<file path="config.mk">
export PLATFORM = ihp-sg13g2
export DESIGN_NAME = spi_cmd_sequencer
export DESIGN_NICKNAME = d
export VERILOG_FILES = /design/src/rtl/spi_cmd_sequencer.sv
export SDC_FILE = /design/constraint.sdc
export NUM_CORES = 1
export LEC_CHECK = 0
export ABC_AREA = 1
export ABC_CLOCK_PERIOD_IN_PS = 1050
export BUFFER_PORTS_ARGS = -buffer_cell sg13g2_buf_2
export CAP_MARGIN = 20
export CORE_ASPECT_RATIO = 0.9
export CORE_MARGIN = 17
export CORE_UTILIZATION = 49
export CTS_CLUSTER_SIZE = 6
export DETAILED_ROUTE_END_ITERATION = 10
export PLACE_DENSITY = 0.82
export SLEW_MARGIN = 5
export SYNTH_ARGS = -nofsm -noshare
export SYNTH_HDL_FRONTEND = slang
export SYNTH_SLANG_ARGS = --single-unit
</file>
<file path="constraint.sdc">
create_clock -name i_Clk -period 1.05 [get_ports i_Clk]
set_input_delay 0.1575 -clock i_Clk [delete_from_list [all_inputs] [get_ports i_Clk]]
set_output_delay 0.1575 -clock i_Clk [all_outputs]
set_load 0.1 [all_outputs]
</file>
<file path="src/rtl/spi_cmd_sequencer.sv">
// SPI command sequencer: frames SPI bytes into STATUS/WRITE/READ/START commands.
// Optional macro SPI_CMD_SEQ_AUTO_INC_EN enables address auto-increment for burst access.
module spi_cmd_sequencer #(
  parameter int          ADDR_W     = 6,
  parameter int          RD_TIMEOUT = 16,
  parameter logic [7:0]  ERR_BYTE   = 8'hEE
) (
  input  logic              i_Clk,
  input  logic              i_Rst_L,
  input  logic              i_SPI_CS_n,
  input  logic              i_RX_DV,
  input  logic [7:0]        i_RX_Byte,
  output logic              o_TX_DV,
  output logic [7:0]        o_TX_Byte,
  output logic              o_Reg_Wr,
  output logic              o_Reg_Rd,
  output logic [ADDR_W-1:0] o_Reg_Addr,
  output logic [7:0]        o_Reg_WData,
  input  logic [7:0]        i_Reg_RData,
  input  logic              i_Reg_RValid,
  output logic              o_Start,
  input  logic              i_Busy,
  input  logic              i_Done,
  output logic              o_Err
);

  localparam int CNT_W = $clog2(RD_TIMEOUT + 1);

  typedef enum logic [3:0] {
    S_IDLE, S_CMD, S_STAT, S_WR_DATA, S_RD_REQ,
    S_RD_WAIT, S_TX_LOAD, S_RD_ARM, S_ERR, S_SINK
  } state_t;

  state_t            state_q, state_d;
  logic              cs_s1_q, cs_s1_d;
  logic              cs_s2_q, cs_s2_d;
  logic              cs_prev_q, cs_prev_d;
  logic [ADDR_W-1:0] addr_q, addr_d;
  logic [CNT_W-1:0]  cnt_q, cnt_d;
  logic              tx_dv_q, tx_dv_d;
  logic [7:0]        tx_byte_q, tx_byte_d;
  logic              reg_wr_q, reg_wr_d;
  logic [7:0]        wdata_q, wdata_d;
  logic              start_q, start_d;
  logic              done_q, done_d;
  logic              err_q, err_d;

  logic       cs_fall, cs_rise, done_clr;
  logic [7:0] status;

  always_comb begin
    cs_s1_d   = i_SPI_CS_n;
    cs_s2_d   = cs_s1_q;
    cs_prev_d = cs_s2_q;
    cs_fall   = cs_prev_q & ~cs_s2_q;
    cs_rise   = ~cs_prev_q & cs_s2_q;
    status    = {i_Busy, done_q, err_q, 5'b0};

    state_d   = state_q;
    addr_d    = addr_q;
    cnt_d     = cnt_q;
    tx_dv_d   = 1'b0;
    tx_byte_d = tx_byte_q;
    reg_wr_d  = 1'b0;
    wdata_d   = wdata_q;
    start_d   = 1'b0;
    done_d    = done_q;
    err_d     = err_q;
    done_clr  = 1'b0;

`ifdef SPI_CMD_SEQ_AUTO_INC_EN
    // Advance once the write strobe has been presented with the old address.
    if (reg_wr_q) addr_d = addr_q + ADDR_W'(1);
`endif

    if (cs_rise) begin
      state_d = S_IDLE;
    end else if (cs_fall) begin
      state_d   = S_CMD;
      tx_dv_d   = 1'b1;
      tx_byte_d = status;
    end else begin
      case (state_q)
        S_CMD: begin
          if (i_RX_DV) begin
            addr_d = i_RX_Byte[ADDR_W-1:0];
            case (i_RX_Byte[7:6])
              2'b00: begin
                state_d   = S_STAT;
                tx_dv_d   = 1'b1;
                tx_byte_d = status;
                err_d     = 1'b0;
              end
              2'b01: state_d = S_WR_DATA;
              2'b10: state_d = S_RD_REQ;
              default: begin
                state_d = S_SINK;
                if (!i_Busy) begin
                  start_d  = 1'b1;
                  done_clr = 1'b1;
                end else begin
                  err_d     = 1'b1;
                  tx_dv_d   = 1'b1;
                  tx_byte_d = ERR_BYTE;
                end
              end
            endcase
          end
        end
        S_STAT: begin
          if (i_RX_DV) begin
            tx_dv_d   = 1'b1;
            tx_byte_d = status;
          end
        end
        S_WR_DATA: begin
          if (i_RX_DV) begin
            reg_wr_d = 1'b1;
            wdata_d  = i_RX_Byte;
          end
        end
        S_RD_REQ: begin
          cnt_d = '0;
          if (i_RX_DV) err_d = 1'b1;
          if (i_Reg_RValid) begin
            state_d   = S_TX_LOAD;
            tx_dv_d   = 1'b1;
            tx_byte_d = i_Reg_RData;
          end else begin
            state_d = S_RD_WAIT;
          end
        end
        S_RD_WAIT: begin
          cnt_d = cnt_q + CNT_W'(1);
          if (i_RX_DV) err_d = 1'b1;
          if (i_Reg_RValid) begin
            state_d   = S_TX_LOAD;
            tx_dv_d   = 1'b1;
            tx_byte_d = i_Reg_RData;
          end else if (cnt_q == CNT_W'(RD_TIMEOUT - 1)) begin
            state_d   = S_ERR;
            err_d     = 1'b1;
            tx_dv_d   = 1'b1;
            tx_byte_d = ERR_BYTE;
          end
        end
        S_TX_LOAD: begin
`ifdef SPI_CMD_SEQ_AUTO_INC_EN
          addr_d = addr_q + ADDR_W'(1);
`endif
          state_d = i_RX_DV ? S_RD_REQ : S_RD_ARM;
        end
        S_RD_ARM: begin
          // The dummy byte that shifted out the previous read triggers the next.
          if (i_RX_DV) state_d = S_RD_REQ;
        end
        S_ERR: begin
          if (i_RX_DV) begin
            tx_dv_d   = 1'b1;
            tx_byte_d = ERR_BYTE;
          end
        end
        S_IDLE, S_SINK: ;
        default: state_d = S_IDLE;
      endcase
    end

    // A completion arriving with an accepted START leaves the flag set.
    if (i_Done)        done_d = 1'b1;
    else if (done_clr) done_d = 1'b0;
  end

  // CS sync flops reset low so a CS held low across reset never looks like a
  // new frame start; CS must rise and fall again.
  always_ff @(posedge i_Clk or negedge i_Rst_L) begin
    if (!i_Rst_L) begin
      state_q   <= S_IDLE;
      cs_s1_q   <= 1'b0;
      cs_s2_q   <= 1'b0;
      cs_prev_q <= 1'b0;
      addr_q    <= '0;
      cnt_q     <= '0;
      tx_dv_q   <= 1'b0;
      tx_byte_q <= 8'h00;
      reg_wr_q  <= 1'b0;
      wdata_q   <= 8'h00;
      start_q   <= 1'b0;
      done_q    <= 1'b0;
      err_q     <= 1'b0;
    end else begin
      state_q   <= state_d;
      cs_s1_q   <= cs_s1_d;
      cs_s2_q   <= cs_s2_d;
      cs_prev_q <= cs_prev_d;
      addr_q    <= addr_d;
      cnt_q     <= cnt_d;
      tx_dv_q   <= tx_dv_d;
      tx_byte_q <= tx_byte_d;
      reg_wr_q  <= reg_wr_d;
      wdata_q   <= wdata_d;
      start_q   <= start_d;
      done_q    <= done_d;
      err_q     <= err_d;
    end
  end

  assign o_TX_DV     = tx_dv_q;
  assign o_TX_Byte   = tx_byte_q;
  assign o_Reg_Wr    = reg_wr_q;
  assign o_Reg_Rd    = (state_q == S_RD_REQ);
  assign o_Reg_Addr  = addr_q;
  assign o_Reg_WData = wdata_q;
  assign o_Start     = start_q;
  assign o_Err       = err_q;

endmodule

</file>
After elaboration in Yosys (flattened, before gate mapping)

Cells that the tools add are included.

Register bits: 39
Input bits: 23
Output and inout port bits: 27
Word-level logic and storage cells: 111

Add/subtract/negate cells: 1
Eq/ne operators: 26
Muxes and demuxes: 49
Bitwise logic cells: 6
Reduce and logical (&&, ||, !) cells: 16

Operators by type and width:

| kind                                                                    | count |
|---|---|
| 8-bit two-way mux                                                       | 8 |
| 8-bit case mux with 5 select lines                                      | 1 |
| 1-bit two-way mux                                                       | 24 |
| 4-bit two-way mux                                                       | 6 |
| 4-bit case mux with 6 select lines                                      | 1 |
| 4-bit by 3-bit equality test with 1-bit output, second input constant   | 4 |
| 4-bit inequality test, second input constant                            | 4 |
| 8-bit case mux with 2 select lines                                      | 1 |
| 3-bit inequality test, second input constant                            | 5 |
| 4-bit case mux with 3 select lines                                      | 1 |
| 4-bit AND reduction                                                     | 3 |
| 5-bit case mux with 2 select lines                                      | 1 |
| 9-bit AND reduction                                                     | 1 |
| 4-bit by 2-bit equality test with 1-bit output, second input constant   | 2 |
| 4-bit equality test, second input constant                              | 2 |
| 3-bit by 1-bit inequality test with 1-bit output, second input constant | 2 |
| 6-bit AND reduction                                                     | 1 |
| 6-bit nonzero test                                                      | 1 |
| 5-bit by 1-bit adder with 5-bit output, second input constant           | 1 |
| 5-bit by 4-bit equality test with 1-bit output, second input constant   | 1 |
| 5-bit inequality test, second input constant                            | 1 |
| 5-bit OR reduction                                                      | 1 |
| 4-bit by 1-bit equality test with 1-bit output, second input constant   | 1 |
| 4-bit zero test                                                         | 1 |
| other kinds (15)                                                        | 24 |

Longest topological paths before layout

Gate-level depths: netlist (run 1).

Word-level depth: 9
Mapped depth: 12
Mapped depth without buffers: 10

Worst setup path after synthesis (run 1)

No wires, ideal clock.

Path kind: flip-flop to flip-flop
From: register state_q[2]
To: register tx_byte_q[0] (netlist: o_TX_Byte[0])
Library setup time: 0.121 ns
Arrival time: 1.467 ns
Required time: 0.929 ns
Path slack: -0.538 ns
Stages on the path, launching flop included: 10
Buffers on the path: 1
Path through: dfrbpq_1 inv_2 nor2_2 nand2_2 buf_4 nor2_1 nor2_1 nor2b_1 nand3_1 nand2_1

Word-level cells in the longest chain between the ends: 3

Ends and longest elaborated chain:

| item                                                                                            | RTL line | text |
|---|---|---|
| start: declaration                                                                              | 34       | `state_t state_q, state_d;` |
| start signal: assignment                                                                        | 191      | `state_q <= state_d;` |
| 4-bit by 3-bit equality test with 1-bit output *                                                | -        |  |
| net o_Reg_Rd                                                                                    | 16       | `output logic o_Reg_Rd,` |
| 3-bit by 1-bit inequality test with 1-bit output (no source line), or another cell as far along | -        |  |
| 9-bit AND reduction (no source line) or 8-bit two-way mux (tied branches)                       | -        |  |
| end signal: assignment                                                                          | 198      | `tx_byte_q <= tx_byte_d;` |
| end: declaration                                                                                | 41       | `logic [7:0] tx_byte_q, tx_byte_d;` |

Mark *: on every way through the listed nets, which the timed path passes. The rest lies on a longest branch.
A chain may end at the register's enable or synchronous reset.

Worst setup path after layout (run 1)

From: register state_q[1]
To: register state_q[3]

Word-level cells in the longest chain between the ends: 5

Ends and longest elaborated chain:

| item                                                                         | RTL line | text |
|---|---|---|
| 4-bit by 2-bit equality test with 1-bit output, or another cell as far along | 83       | `case (state_q)` |
| 5-bit OR reduction (no source line)                                          | -        |  |
| 4-bit case mux with 6 select lines                                           | 83       |  |
| 4-bit two-way mux                                                            | 78       | `end else if (cs_fall) begin` |
| 4-bit two-way mux                                                            | 76       | `if (cs_rise) begin` |

Parallel ways exist; a longest one is shown, timed or not.

==> results of run 1 <==
## path summary, 6_finish.rpt
kind,startpoint,to,slack [ns],cells past startpoint
min,i_Done,done_q,0.1,2
max reg2reg,state_q[1],state_q[3],-0.08,10
max in group asynchronous,i_Rst_L,state_q[2],0.59,2
min in group asynchronous,i_Rst_L,o_TX_Byte[7],0.15,1
max,state_q[1],state_q[3],-0.08,10
min reg2reg,cs_s1_q,cs_prev_d,0.20,0
## repair_timing
action,4_1_cts,5_1_grt
hold endpoints to repair,0,1
setup buffers,13,4
hold buffers,0,1
gates resized for setup,13,19
pin swaps,10,8
setup endpoints to repair,14,36
gates cloned,0,0
## registers in the layout (all words and copies together) (netlist names)
register and flops:
cnt_q 5, o_Reg_Addr 6, state_q 4, o_Err 1
cs_s1_q 1, o_TX_Byte 8, o_Reg_WData 8, o_TX_DV 1
done_q 1, o_Reg_Wr 1, cs_prev_d 1, cs_prev_q 1
o_Start 1
## report_power, final
| group | switching, W | total (W) | internal (W) |
|---|---|---|---|
| clock network | 0.000354 | 0.000736 | 0.000381 |
| registers | 0.000173 | 0.00279 | 0.00262 |
| logic | 0.00207 | 0.00294 | 0.000875 |
| total | 0.00259 | 0.00647 | 0.00388 |
## area by class of cell
type,instances,area share
clock buffer,15,0.03480
clock inverter,1,0.001087
inverter,32,0.03987
multi-input combinational,171,0.3179
sequential,39,0.3831
timing repair buffer,122,0.2233
## cell families (layout without fill, tap and decap cells)
logic type,count (synthesis),in the layout,synth area share
simple gates,132,132,0.3073
buf+inv,39,170,0.07707
compound gates,39,39,0.09867
flops,39,39,0.5169
## stage by stage
stage / power [W] / cells / hold WS, ns / TNS [ns] / cell area [um^2]
after floorplan: 0.004815 / 249 / 0.1836 / -0.3060 / 3714
after global placement: 0.005465 / 348 / 0.1841 / -0.07084 / 4545
after detailed placement: 0.005513 / 348 / 0.1861 / -0.3062 / 4545
after CTS: 0.006359 / 375 / 0.01381 / -0.1980 / 4870
after global routing: 0.006777 / 380 / 0.07665 / -3.200 / 5006
final: 0.006470 / 380 / 0.09516 / -0.9768 / 5006
## metal layers
layer   up-vias  part of all wire
Metal2      895              0.57
Metal1     1094                 -
Metal4        0             0.050
Metal3       62              0.38
Metal5        -                 0
## cells in the mapped netlist
cell type	n
inv_2	3
inv_8	1
nand2b_1	5
nand2_2	9
nand3_1	25
a21oi_1	7
nor2b_2	1
nor4_1	1
nor3_1	5
buf_2	2
nor2_2	8
a221oi_1	2
and3_1	1
nor2b_1	8
nor3_2	2
buf_8	1
nor2_1	18
and2_1	1
buf_1	1
nand2_1	47
inv_1	28
nand4_1	1
dfrbpq_1	39
buf_4	3
o21ai_1	30
## worst register-to-register path, stage delays in order, from the launching register on
cell and delay (ns):
dfrbpq_2 0.22, buf_1 0.09, nor2_2 0.05, nand2_2 0.06
inv_1 0.07, a21oi_2 0.09, nand3_1 0.15, buf_2 0.12
nor2b_1 0.06, nor2b_1 0.04, nor2_1 0.06
==> impl_metrics.py, run 1 <==
metrics = {
    "global_routing": {
        "gr-total-overflow": 0,
        "gr-usage-metal3": 0.1006,
        "total_global_routing_track_utilization": 0.07332,
        "gr-usage-metal4": 0,
        "global_route_wire_length_before_repair_mm": 12.12,
        "grt_start_max_net_pins": 9,
        "global_route.usage.metal2": 0.2052,
        "grt_most_used_layer": "Metal2",
        "via_count_of_the_first_global_routing_pass": 2044,
        "antenna_violations_before_repair": 0,
    },
    "floorplan": {
        "initial_core_utilization": 0.5105,
        "die_area_mm2": 0.01461,
        "dieHeight_um": 116.4,
        "coreArea_mm2": 0.007239,
        "taps": 0,
        "row_count": 21,
        "dieWidth_um": 125.5,
        "ios": 50,
    },
    "logic_synthesis": {
        "top_cells_by_area_in_the_synthesized_netlist": "dfrbpq_1 52%, nand2_1 9.2%, o21ai_1 7.4%",
        "netlist_instances": 249,
        "post-synth-top-area-cell": "dfrbpq_1",
        "syn_area_mm2": 0.003696,
        "synth_seq_area_share": 0.5169,
        "mappedNetlistNets": 272,
        "synthesis.yosys.warnings": 1,
        "post-synth-top-area-fraction": 0.5169,
        "netlist-cell-type-count": 25,
        "avgSynthCellArea_um2": 14.84,
        "yosys_register_bits": 39,
    },
    "route": {
        "detailedRoute.firstPassIterationCount": 4,
        "detail_route.iter0.violations": 142,
        "metal3RoutedLength_mm": 2.918,
        "detail_route.vias_per_cell": 5.397,
        "wl_per_cell_um": 20.36,
        "drtAntennaViolNets": 0,
        "vias": 2051,
        "route.metal4.wl_um": 383,
        "postRouteWirelength_mm": 7.737,
        "metal2_length_mm": 4.435,
        "drt_drc_violations_left": 0,
    },
    "pwr": {
        "worst_ir_drop_vdd_mv": 16.46,
        "power_per_cell_area_mw_per_mm2": 1292,
        "total_leakage_power_nw": 172.5,
    },
    "placement": {
        "hpwl_mm": 5.735,
        "placement.io_buffers": 49,
        "preCtsSetupSlack_ns": -0.05172,
        "gp_routability_congestion": 0.4525,
    },
    "sta": {
        "post-route-min-period_ns": 1.134,
        "max_fanout_violation_count": 0,
        "highest_clock_rate_mhz": 882.2,
        "timing.slew.headroom": 0.9098,
        "skew_ns": 0.01036,
        "finalSetupViolCount": 22,
        "period_utilisation_layout": 1.080,
        "tightestPinTransition_ns": 0.2262,
        "layout_setup_ws_ns": -0.08358,
        "finalHoldViolations": 0,
        "rsz0062_at_grt": "true",
        "total_count_of_max_transition_violations_in_the_final_report": 0,
    },
    "worst_setup_path": {
        "critical_path_arrival_ns": 1.23,
        "crit_path_top_delay_cell": "dfrbpq_2",
        "crit_path_frequent_cell": "nor2b_1",
        "start_kind": "flip-flop",
        "path_max_fanout": 4,
        "timing.critical_path.max_delay_family": "simple AND/OR/NAND/NOR gates",
        "critical_setup_path_class": "reg2reg",
        "timing.critical_path.buf_inv": 3,
        "slowest_delay_ns": 0.22,
        "cp_required_ns": 1.15,
        "path_cells": "buf_1 > nor2_2 > nand2_2 > inv_1 > a21oi_2 > nand3_1 > buf_2 > nor2b_1 > nor2b_1 > nor2_1",
        "worstSetupEndpointType": "flip-flop",
    },
    "clock_network": {
        "clk_latency_ns": 0.23,
        "tritoncts": "done",
        "worst_setup_hold_path_clk_slew_ns": 0.04,
        "buffer_levels_on_the_longest_clock_path": 2,
        "cts-htree-levels": 3,
        "ctsRootBufferMaster": "buf_4",
        "numCtsBuffers": 9,
        "clock_sink_count": 39,
    },
    "run_status": {
        "failed_checks": "negative setup slack",
        "status": "finished, violations left",
    },
    "layout": {
        "ff_latch_area_mm2": 0.001918,
        "synthToLayoutAreaGrowth_pct": 35.44,
        "diodes": 0,
        "layout.nets": 398,
        "mostFrequentLayoutCell": "buf_1",
        "n_fill_cell": 361,
        "multi_input_area_mm2": 0.001591,
        "layout.cells.most_common_list": "63 x buf_1, 55 x buf_2, 41 x nand2_1, 35 x dfrbpq_1, 30 x o21ai_1",
        "post-route-util": 0.6915,
        "drive_gt1_frac": 0.3132,
    },
    "job": {
        "maxCapViolCount": 0,
    },
    "worst_hold_path": {
        "holdCritPathClass": "in2reg",
    },
}
No activity file was read; power rests on OpenSTA's default activity.
==> run 2, diff against run 1 <==
--- a/config.mk
+++ b/config.mk
@@ -10,7 +10,7 @@
 export BUFFER_PORTS_ARGS = -buffer_cell sg13g2_buf_2
 export CAP_MARGIN = 20
 export CORE_ASPECT_RATIO = 0.9
-export CORE_MARGIN = 17
+export CORE_MARGIN = 24
 export CORE_UTILIZATION = 49
 export CTS_CLUSTER_SIZE = 6
 export DETAILED_ROUTE_END_ITERATION = 10
==> run 2 against run 1 <==
Net effect:
- the run still ends with negative setup slack unresolved
- sequential power about the same
- register-to-register slack worse by 0.02 ns
- sequential cell count unchanged
- final cell count down 0.79%
- fmax down 1.6%
- critical endpoint is now o_TX_Byte[6]
- largest cell class unchanged
==> impl_metrics.py, run 2 (synthesis results as in run 1) <==
metrics = {
    "global_routing": {
        "grt_start_max_net_pins": 9,
        "total_global_routing_track_utilization": 0.06287,
        "antenna_violations_before_repair": 0,
        "via_count_of_the_first_global_routing_pass": 2019,
        "global_route_wire_length_before_repair_mm": 12.85,
        "gr-total-overflow": 0,
    },
    "placement": {
        "detailed_place.area_mm2": 0.004496,
        "gp_routability_congestion": 0.5106,
        "placement.io_buffers": 49,
        "hpwl_mm": 6.459,
        "dp_cells": 344,
    },
    "floorplan": {
        "die_area_mm2": 0.01820,
        "dieHeight_um": 130.4,
        "initial_core_utilization": 0.5105,
        "ios": 50,
        "coreArea_mm2": 0.007239,
        "row_count": 21,
        "dieWidth_um": 139.5,
        "taps": 0,
    },
    "sta": {
        "finalHoldViolations": 0,
        "tightestPinTransition_ns": 0.2235,
        "highest_clock_rate_mhz": 868.5,
        "max_fanout_violation_count": 0,
        "fin_setup_tns_ns": -0.7493,
        "layout_setup_ws_ns": -0.1014,
        "rsz0062_at_grt": "true",
        "post-route-min-period_ns": 1.151,
        "timing.slew.headroom": 0.9109,
        "skew_ns": 0.008715,
        "finalSetupViolCount": 14,
        "total_count_of_max_transition_violations_in_the_final_report": 0,
        "period_utilisation_layout": 1.097,
    },
    "pwr": {
        "worst_ir_drop_vdd_mv": 12.18,
        "internal_power_w": 0.003808,
        "power.share.combinational": 0.451,
        "seqPwrFrac": 0.434,
        "total_leakage_power_nw": 175.8,
        "switching_power_w": 0.002636,
        "power_frac_clock": 0.115,
        "power.share.switching": 0.4091,
        "power_per_cell_area_mw_per_mm2": 1309,
    },
    "route": {
        "detailedRoute.firstPassIterationCount": 5,
        "drt_drc_violations_left": 0,
        "detail_route.vias_per_cell": 5.525,
        "vias": 2083,
        "detail_route.iter0.violations": 150,
        "postRouteWirelength_mm": 8.502,
        "wl_per_cell_um": 22.55,
        "drtAntennaViolNets": 0,
    },
    "worst_setup_path": {
        "cp_required_ns": 1.16,
        "worstSetupEndpointType": "flip-flop",
        "critical_setup_path_class": "reg2reg",
        "start_kind": "flip-flop",
        "path_max_fanout": 3,
        "critical_path_arrival_ns": 1.26,
        "worst-r2r-cell-count": 9,
    },
    "run_status": {
        "failed_checks": "negative setup slack",
        "status": "finished, violations left",
    },
    "layout": {
        "fin_area_mm2": 0.004922,
        "diodes": 0,
        "ff_latch_area_mm2": 0.001918,
        "stdcell_count": 377,
        "mostFrequentLayoutCell": "buf_2",
        "n_fill_cell": 362,
        "drive_gt1_frac": 0.3236,
        "layout.cells.most_common_list": "61 x buf_2, 59 x buf_1, 37 x nand2_1, 35 x dfrbpq_1, 30 x o21ai_1",
        "synthToLayoutAreaGrowth_pct": 33.19,
        "post-route-util": 0.6800,
        "layout.nets": 395,
        "multi_input_area_mm2": 0.001589,
    },
    "clock_network": {
        "worst_setup_hold_path_clk_slew_ns": 0.04,
        "numCtsBuffers": 9,
        "ctsRootBufferMaster": "buf_4",
        "clock_sink_count": 39,
        "clk_latency_ns": 0.23,
        "buffer_levels_on_the_longest_clock_path": 2,
        "tritoncts": "done",
        "cts-htree-levels": 3,
    },
    "worst_hold_path": {
        "hold_path_depth": 2,
        "holdCritPathClass": "in2reg",
    },
    "job": {
        "maxCapViolCount": 0,
    },
}
==> run 2: cell count changes in the layout (fill, tap and decap cells not counted), sizes merged <==
cell,previous run,this run
buf,136,133
==> run 2: path summary, 6_finish.rpt <==
path | slack [ns] | endpoint | start
max in group asynchronous | 0.47 | o_Reg_Addr[2] | i_Rst_L
setup / recovery | -0.10 | o_TX_Byte[6] | state_q[2]
min in group asynchronous | 0.17 | o_TX_DV | i_Rst_L
hold / removal | 0.09 | o_Start | i_Busy
hold reg to reg | 0.20 | cs_prev_d | cs_s1_q
setup reg to reg | -0.10 | o_TX_Byte[6] | state_q[2]
==> run 2: stage by stage <==
step	worst slack [ns]	total power, W	hold slack (ns)
5_1_grt	-0.1809	0.006761	0.06179
3_5_place_dp	-0.06273	0.005524	0.1842
4_1_cts	-0.03730	0.006366	0.005457
2_1_floorplan	-0.1530	0.004815	0.1836
6_report	-0.1014	0.006444	0.08770
3_3_place_gp	-0.001257	0.005449	0.1842
==> run 2: area by class of cell <==
cell class              instances  area share
clock buffers                  15     0.03539
clock inverters                 1    0.001106
inverters                      32     0.03907
multi-input cells             171      0.3229
flip-flops and latches         39      0.3896
repair buffers                119      0.2119
==> run 2: routing by layer <==
metal   global-route usage  wire [um]  vias to the layer above
Metal1                   -          -                     1084
Metal3             0.08052       3081                       90
Metal2              0.1829       4972                      909
Metal5                   0          0                        -
Metal4                   0        447                        0
==> run 2: critical path: stages, from the launching register on <==
cell and delay (ns):
dfrbpq_2 0.20, buf_1 0.08, nor2_2 0.11, nand2_1 0.12, buf_1 0.12, and3_1 0.10, o21ai_1 0.11, nand2_1 0.10
nand2_2 0.05, nand2_2 0.04
==> run 2: repair_timing <==
item / in CTS / in global routing
setup buffers: 12 / 6
resized for setup: 19 / 13
hold buffers: 0 / 1
endpoints found under the hold margin: 0 / 1
endpoints found under the setup margin: 15 / 31
pin swaps: 9 / 9
==> run 2: power groups by stage <==
stage	sequential, W	clock (W)	combinational, W
floorplan	0.00392	0	0.000895
finish	0.00280	0.000739	0.00291
CTS	0.00279	0.000755	0.00282
global route	0.00283	0.000824	0.00310
detailed placement	0.00281	0	0.00271
global placement	0.00279	0	0.00265
